<file path="src/rtl/alu_issue_pkg.sv">
// Shared constants, instruction layout and opcodes for the ALU operand-issue stage.
package alu_issue_pkg;

  localparam int unsigned DATA_W  = 16;
  localparam int unsigned NREG    = 8;
  localparam int unsigned ADDR_W  = $clog2(NREG);
  localparam int unsigned SEL_W   = 4;
  localparam int unsigned INSTR_W = 16;
  localparam int unsigned RSVD_W  = 3;

  // Instruction field bit positions (lsb of each field)
  localparam int unsigned OP_LSB  = 12;
  localparam int unsigned RD_LSB  = 9;
  localparam int unsigned RS1_LSB = 6;
  localparam int unsigned RS2_LSB = 3;

  typedef struct packed {
    logic [SEL_W-1:0]  op;
    logic [ADDR_W-1:0] rd;
    logic [ADDR_W-1:0] rs1;
    logic [ADDR_W-1:0] rs2;
    logic [RSVD_W-1:0] rsvd;
  } instr_t;

  typedef enum logic [SEL_W-1:0] {
    OP_ADD = 4'h0,
    OP_SUB = 4'h1
  } op_e;

endpackage

</file>
<file path="src/rtl/alu_issue_regfile.sv">
// Register file: NREG x DATA_W, two async read ports, two write ports (port0 wins on collision).
module alu_issue_regfile
  import alu_issue_pkg::*;
(
  input  logic              clk,
  input  logic              rst_n,
  input  logic              we0,
  input  logic [ADDR_W-1:0] waddr0,
  input  logic [DATA_W-1:0] wdata0,
  input  logic              we1,
  input  logic [ADDR_W-1:0] waddr1,
  input  logic [DATA_W-1:0] wdata1,
  input  logic [ADDR_W-1:0] raddr0,
  output logic [DATA_W-1:0] rdata0,
  input  logic [ADDR_W-1:0] raddr1,
  output logic [DATA_W-1:0] rdata1
);

  logic [DATA_W-1:0] regs [NREG];

  // Storage update; port0 is written last so it overrides port1 at the same index
  always_ff @(posedge clk) begin
    if (!rst_n) begin
      for (int i = 0; i < int'(NREG); i++) regs[i] <= '0;
    end else begin
      if (we1) regs[waddr1] <= wdata1;
      if (we0) regs[waddr0] <= wdata0;
    end
  end

  assign rdata0 = regs[raddr0];
  assign rdata1 = regs[raddr1];

endmodule

</file>
<file path="src/rtl/alu_issue_stage.sv">
// Operand-issue stage feeding a combinational ALU, with writeback and one-entry bypass.
// Optional macro ALU_ISSUE_PERF_EN adds perf_issued / perf_bypass counters.
module alu_issue_stage
  import alu_issue_pkg::*;
(
  input  logic               clk,
  input  logic               rst_n,
  input  logic               in_valid,
  output logic               in_ready,
  input  logic [INSTR_W-1:0] in_instr,
  input  logic               cfg_we,
  input  logic [ADDR_W-1:0]  cfg_addr,
  input  logic [DATA_W-1:0]  cfg_wdata,
  output logic [DATA_W-1:0]  alu_a,
  output logic [DATA_W-1:0]  alu_b,
  output logic [SEL_W-1:0]   alu_sel,
  input  logic [DATA_W-1:0]  alu_out,
  input  logic               alu_carry,
  output logic               res_valid,
  input  logic               res_ready,
  output logic [DATA_W-1:0]  res_data,
  output logic [ADDR_W-1:0]  res_rd,
  output logic               res_carry,
  output logic               carry_flag
`ifdef ALU_ISSUE_PERF_EN
  ,
  output logic [31:0]        perf_issued,
  output logic [31:0]        perf_bypass
`endif
);

  typedef enum logic {S_EMPTY = 1'b0, S_FULL = 1'b1} state_e;

  state_e            state;
  instr_t            instr;
  logic              retire;
  logic              accept;
  logic              byp_a;
  logic              byp_b;
  logic [DATA_W-1:0] rf_a;
  logic [DATA_W-1:0] rf_b;
  logic [DATA_W-1:0] op_a;
  logic [DATA_W-1:0] op_b;
  logic              unused_rsvd;

  assign instr       = instr_t'(in_instr);
  assign unused_rsvd = ^instr.rsvd;

  // Handshake and operand selection; a retiring result overrides the stale register value
  always_comb begin
    res_valid = (state == S_FULL);
    in_ready  = (state == S_EMPTY) | res_ready;
    retire    = res_valid & res_ready;
    accept    = in_valid & in_ready;
    byp_a     = retire & (instr.rs1 == res_rd);
    byp_b     = retire & (instr.rs2 == res_rd);
    op_a      = byp_a ? alu_out : rf_a;
    op_b      = byp_b ? alu_out : rf_b;
    res_data  = alu_out;
    res_carry = alu_carry;
  end

  alu_issue_regfile u_rf (
    .clk    (clk),
    .rst_n  (rst_n),
    .we0    (retire),
    .waddr0 (res_rd),
    .wdata0 (alu_out),
    .we1    (cfg_we),
    .waddr1 (cfg_addr),
    .wdata1 (cfg_wdata),
    .raddr0 (instr.rs1),
    .rdata0 (rf_a),
    .raddr1 (instr.rs2),
    .rdata1 (rf_b)
  );

  // S1 state, ALU operand registers and sticky carry
  always_ff @(posedge clk) begin
    if (!rst_n) begin
      state      <= S_EMPTY;
      alu_a      <= '0;
      alu_b      <= '0;
      alu_sel    <= '0;
      res_rd     <= '0;
      carry_flag <= 1'b0;
    end else begin
      if (retire) carry_flag <= alu_carry;
      if (accept) begin
        state   <= S_FULL;
        alu_a   <= op_a;
        alu_b   <= op_b;
        alu_sel <= instr.op;
        res_rd  <= instr.rd;
      end else if (retire) begin
        state <= S_EMPTY;
      end
    end
  end

`ifdef ALU_ISSUE_PERF_EN
  // Issue and bypass-use counters, wrapping at 2^32
  always_ff @(posedge clk) begin
    if (!rst_n) begin
      perf_issued <= '0;
      perf_bypass <= '0;
    end else if (accept) begin
      perf_issued <= perf_issued + 32'(1);
      if (byp_a | byp_b) perf_bypass <= perf_bypass + 32'(1);
    end
  end
`endif

endmodule

</file>
<file path="config.mk">
export PLATFORM = asap7
export DESIGN_NAME = alu_issue_stage
export DESIGN_NICKNAME = d
export VERILOG_FILES = /design/src/rtl/alu_issue_pkg.sv /design/src/rtl/alu_issue_regfile.sv /design/src/rtl/alu_issue_stage.sv
export SDC_FILE = /design/constraint.sdc
export NUM_CORES = 1
export LEC_CHECK = 0
export BUFFER_PORTS_ARGS = -buffer_cell BUFx4_ASAP7_75t_R
export CORE_UTILIZATION = 60
export CORNER = WC
export DETAILED_ROUTE_END_ITERATION = 7
export PLACE_DENSITY = 0.82
export SLEW_MARGIN = 20
export SYNTH_ARGS = -nofsm -noshare
export SYNTH_HDL_FRONTEND = slang
export SYNTH_SLANG_ARGS = --single-unit
</file>
<file path="constraint.sdc">
# times in ps, capacitances in fF
create_clock -name clk -period 1120 [get_ports clk]
set_input_delay 56 -clock clk [delete_from_list [all_inputs] [get_ports clk]]
set_output_delay 56 -clock clk [all_outputs]
set_load 2 [all_outputs]
</file>
==> impl_results.md <==
* CTS Sinks at 169
* Sw power at 0.0000978 W
* Leak at 2450 nW
* XOR/XNOR share of the synthesized area at 0.00630
* Vias in the first global route at 12000
* Worst-path maximum fanout at 19
* Worst-Skew Late Latency at 130 ps
* GRT Resource Usage Total at 0.146
* Tcrit/Tclk final at 0.470
* Rel. slew slack at 0.251
* Initial Util at 0.608
* Crit path cell chain: NOR2x1 -> BUFx2 -> AND4x1 -> AND2x2 -> AO21x1
* Seq/Total Area, Yosys at 0.296
* Setup Crit Path Kind: flip-flop to flip-flop
* Via count at 13800
* Comb power frac at 0.192
* First-pass GRT wire length at 6.45 mm
* I/O pins at 116
* Setup crit end kind: flip-flop
* Dpl ws at 506 ps
* Compound-Gate Fraction of Synth Area at 0.326
* M4 Use GR at 0.0463
* Top cell family by delay on the critical path: simple AND/OR/NAND/NOR gates
* Post-route DRC at 0
* Syn Nets at 1587
* Final net count at 1571
* Post-layout min period at 527 ps
* FMAX at 1.90 GHz
* Clock buffer count from CTS at 17
* Multi-input logic area at 96.6 um2
* VDD IR-drop max at 1.63 mV
* M3 global-route usage at 0.282
* HP Class: primary input to flip-flop
* IO buf count at 112
* Post-cts resize count at 0
* Crit start category: flip-flop
* WP depth at 5
* Critical Path AT at 632 ps
* Clk_skew at 10.1 ps
* Library cells used by synthesis at 25
* Vias per cell at 8.40
* Routability cong. at 0.607
* Hold wc startpoint: alu_out[4]
* Register area at 49.3 um2
* DRT iter0 DRCs at 462
* Ant. Diodes at 0
* Max-cap violations at 0
* Cell Area, Synth at 167 um2
* Switching share of power at 0.263
* Pin count of the biggest net entering global routing at 123
* CP bufs+invs at 1
* Max H-tree Level at 4
* Die area at 348 um2
* Fill cells at 1499
* Post-synthesis adder-cell area fraction at 0
* Cell count after synthesis at 1530
* Count of pins over their slew limit at 0
* Largest family of logic cells by synthesized area: compound AO/OA/AOI/OAI gates
* Total number of yosys warnings at 1
* Pwr dens at 2100 nW/um2
* Wire per inst at 2.60 um
* Flop pwr share at 0.412
* Routed Antenna Nets at 0
* Fin worst setup slack at 593 ps
* Mean Syn Cell Area at 0.109 um2
* Drt first pass iters at 4
* Row Count at 61
* Final hold vios at 0
* R2r worst-path depth at 5
* Grt peak-use layer: M2
* Clock power frac at 0.396
* Reg clk slew, reported paths at 27 ps
* Share of cells above drive strength 1 at 0.320
* Status: completed
* Final Setup Violations at 0
* RR Endpoint: u_rf.regs[7][11]
* CP endpoint: u_rf.regs[7][11]
* Maximum clock path buffer count at 2
* Die W at 18.7 um
* Total length of routed wires at 4.29 mm
* Slowest cell on the critical path: AND4x1
* Final HPWL DP at 2.91 mm
* Simple-Gate Fraction of Synth Area at 0.248
* M2 usage at 0.361
* R2R setup slack at 593 ps
* Worst-Margin Slew at 240 ps
* RSZ-0062 raised after global routing: no
* Total gr overflow at 0
* Placeable Area at 274 um2
* CP peak stage delay at 150 ps
* Syn-to-layout area delta at 6.38%
* Worst Setup SP: res_rd[2]
* TritonCTS clock tree: done
* CTS root buf: BUFx4
* RR Startpoint: res_rd[2]
* Chip height at 18.7 um
* Post-Route Setup TNS at 0 ps
* WP data required at 1225 ps
* P_int at 0.000272 W
* Seq cells post-synth at 169
==> cells by family (layout without fill, tap and decap cells) <==
| kind of cell | Yosys count | count (layout) |
|---|---|---|
| buffers and inverters | 341 | 337 |
| AND/OR/NAND/NOR | 461 | 461 |
| AO/OA/AOI/OAI | 553 | 553 |
| flip-flops | 169 | 169 |
| XOR/XNOR | 6 | 6 |
==> layout make-up <==
type	count	share of cell area
timing repair buffer	127	0.0752
tap	122	0.0201
inverter	179	0.0445
sequential	169	0.278
clock buffer	25	0.0325
clock inverter	6	0.00493
multi-input combinational	1020	0.545
==> power by group through the flow <==
stage | clock network, W | logic [W] | registers, W
detailed placement | 0 | 0.0000697 | 0.000158
global placement | 0 | 0.0000689 | 0.000158
CTS | 0.000147 | 0.0000701 | 0.000153
floorplan | 0 | 0.0000568 | 0.000157
global route | 0.000151 | 0.0000744 | 0.000154
finish | 0.000148 | 0.0000716 | 0.000153
==> cell usage in the layout, fill, tap and decap left out <==
cell type / instances
BUFx16f: 1
INVx2: 4
AO21x1: 342
INVx6: 3
BUFx24: 5
OA211x2: 83
NAND2x1: 117
AND2x4: 2
AND3x1: 163
BUFx10: 18
DFFHQNx1: 169
OR2x2: 9
OR5x1: 4
AOI21x1: 1
BUFx4f: 2
BUFx5: 4
OR3x1: 14
OA21x2: 105
INVx1: 175
BUFx6f: 1
BUFx2: 10
AO221x1: 11
OR4x1: 6
AND5x2: 2
AOI221x1: 11
CKINVDCx5p33: 1
AND4x1: 10
XOR2x1: 6
AND5x1: 3
AND2x2: 125
INVx5: 2
NOR2x1: 6
BUFx4: 111
==> synth_stat cells <==
| cell | count | share of area |
|---|---|---|
| NOR2x1 | 6 | 0.0031 |
| BUFx6f | 12 | 0.010 |
| OR4x1 | 6 | 0.0037 |
| AND2x2 | 125 | 0.066 |
| AOI21x1 | 1 | 0.00070 |
| AND4x1 | 10 | 0.0061 |
| OR3x1 | 14 | 0.0073 |
| BUFx2 | 136 | 0.059 |
| AND5x1 | 3 | 0.0021 |
| OA211x2 | 83 | 0.058 |
| AND3x1 | 163 | 0.086 |
| INVx1 | 175 | 0.046 |
| OA21x2 | 105 | 0.064 |
| AND5x2 | 2 | 0.0035 |
| BUFx3 | 14 | 0.0073 |
| AO221x1 | 11 | 0.0096 |
| XOR2x1 | 6 | 0.0063 |
| AO21x1 | 342 | 0.18 |
| INVx2 | 4 | 0.0014 |
| DFFHQNx1 | 169 | 0.30 |
| AND2x4 | 2 | 0.0017 |
| AOI221x1 | 11 | 0.013 |
| OR5x1 | 4 | 0.0028 |
| OR2x2 | 9 | 0.0047 |
| NAND2x1 | 117 | 0.061 |
==> worst register-to-register path, stage by stage, from the launching register on <==
cell,delay (ps)
DFFHQNx1,136
NOR2x1,39
BUFx2,80
AND4x1,150
AND2x2,73
AO21x1,25
==> worst min-delay path by stage <==
| stage | endpoint | slack, ps | cells after the start |
|---|---|---|---|
| 2_1_floorplan | res_valid | 64 | 2 |
| 3_3_place_gp | res_valid | 110 | 3 |
| 3_5_place_dp | res_valid | 110 | 3 |
| 4_1_cts | u_rf.regs[0][3] | 3 | 3 |
| 5_1_grt | u_rf.regs[0][0] | 0.5 | 3 |
| 6_report | u_rf.regs[0][4] | 5 | 3 |
==> state kept, by name (all words and copies together), names as in the netlist <==
register    flops
alu_a          16
alu_b          16
alu_sel         4
carry_flag      1
res_rd          3
res_valid       1
u_rf.regs     128
==> metal layers <==
layer	share of wire	routed length, um
M2	0.35	1500
M3	0.45	1950
M4	0.17	748
M5	0.022	93
M6	0	0
M7	0	0
==> what timing repair did <==
item | 4_1_cts | 5_1_grt
endpoints found under the hold margin | 2 | 3
hold buffers | 5 | 2
setup buffers | 0 | 0
==> per-stage QoR <==
step                      hold slack (ps)  power [W]  utilization  area (um2)  instances
after floorplan                      63.5   0.000214            -         167       1530
after global routing                0.529   0.000379        0.647         177       1648
after CTS                            2.66   0.000370        0.644         176       1644
after global placement                110   0.000227        0.618         169       1608
after detailed placement              110   0.000228        0.618         169       1608
final                                4.61   0.000373        0.647         177       1648
(Power assumes the default switching activity.)
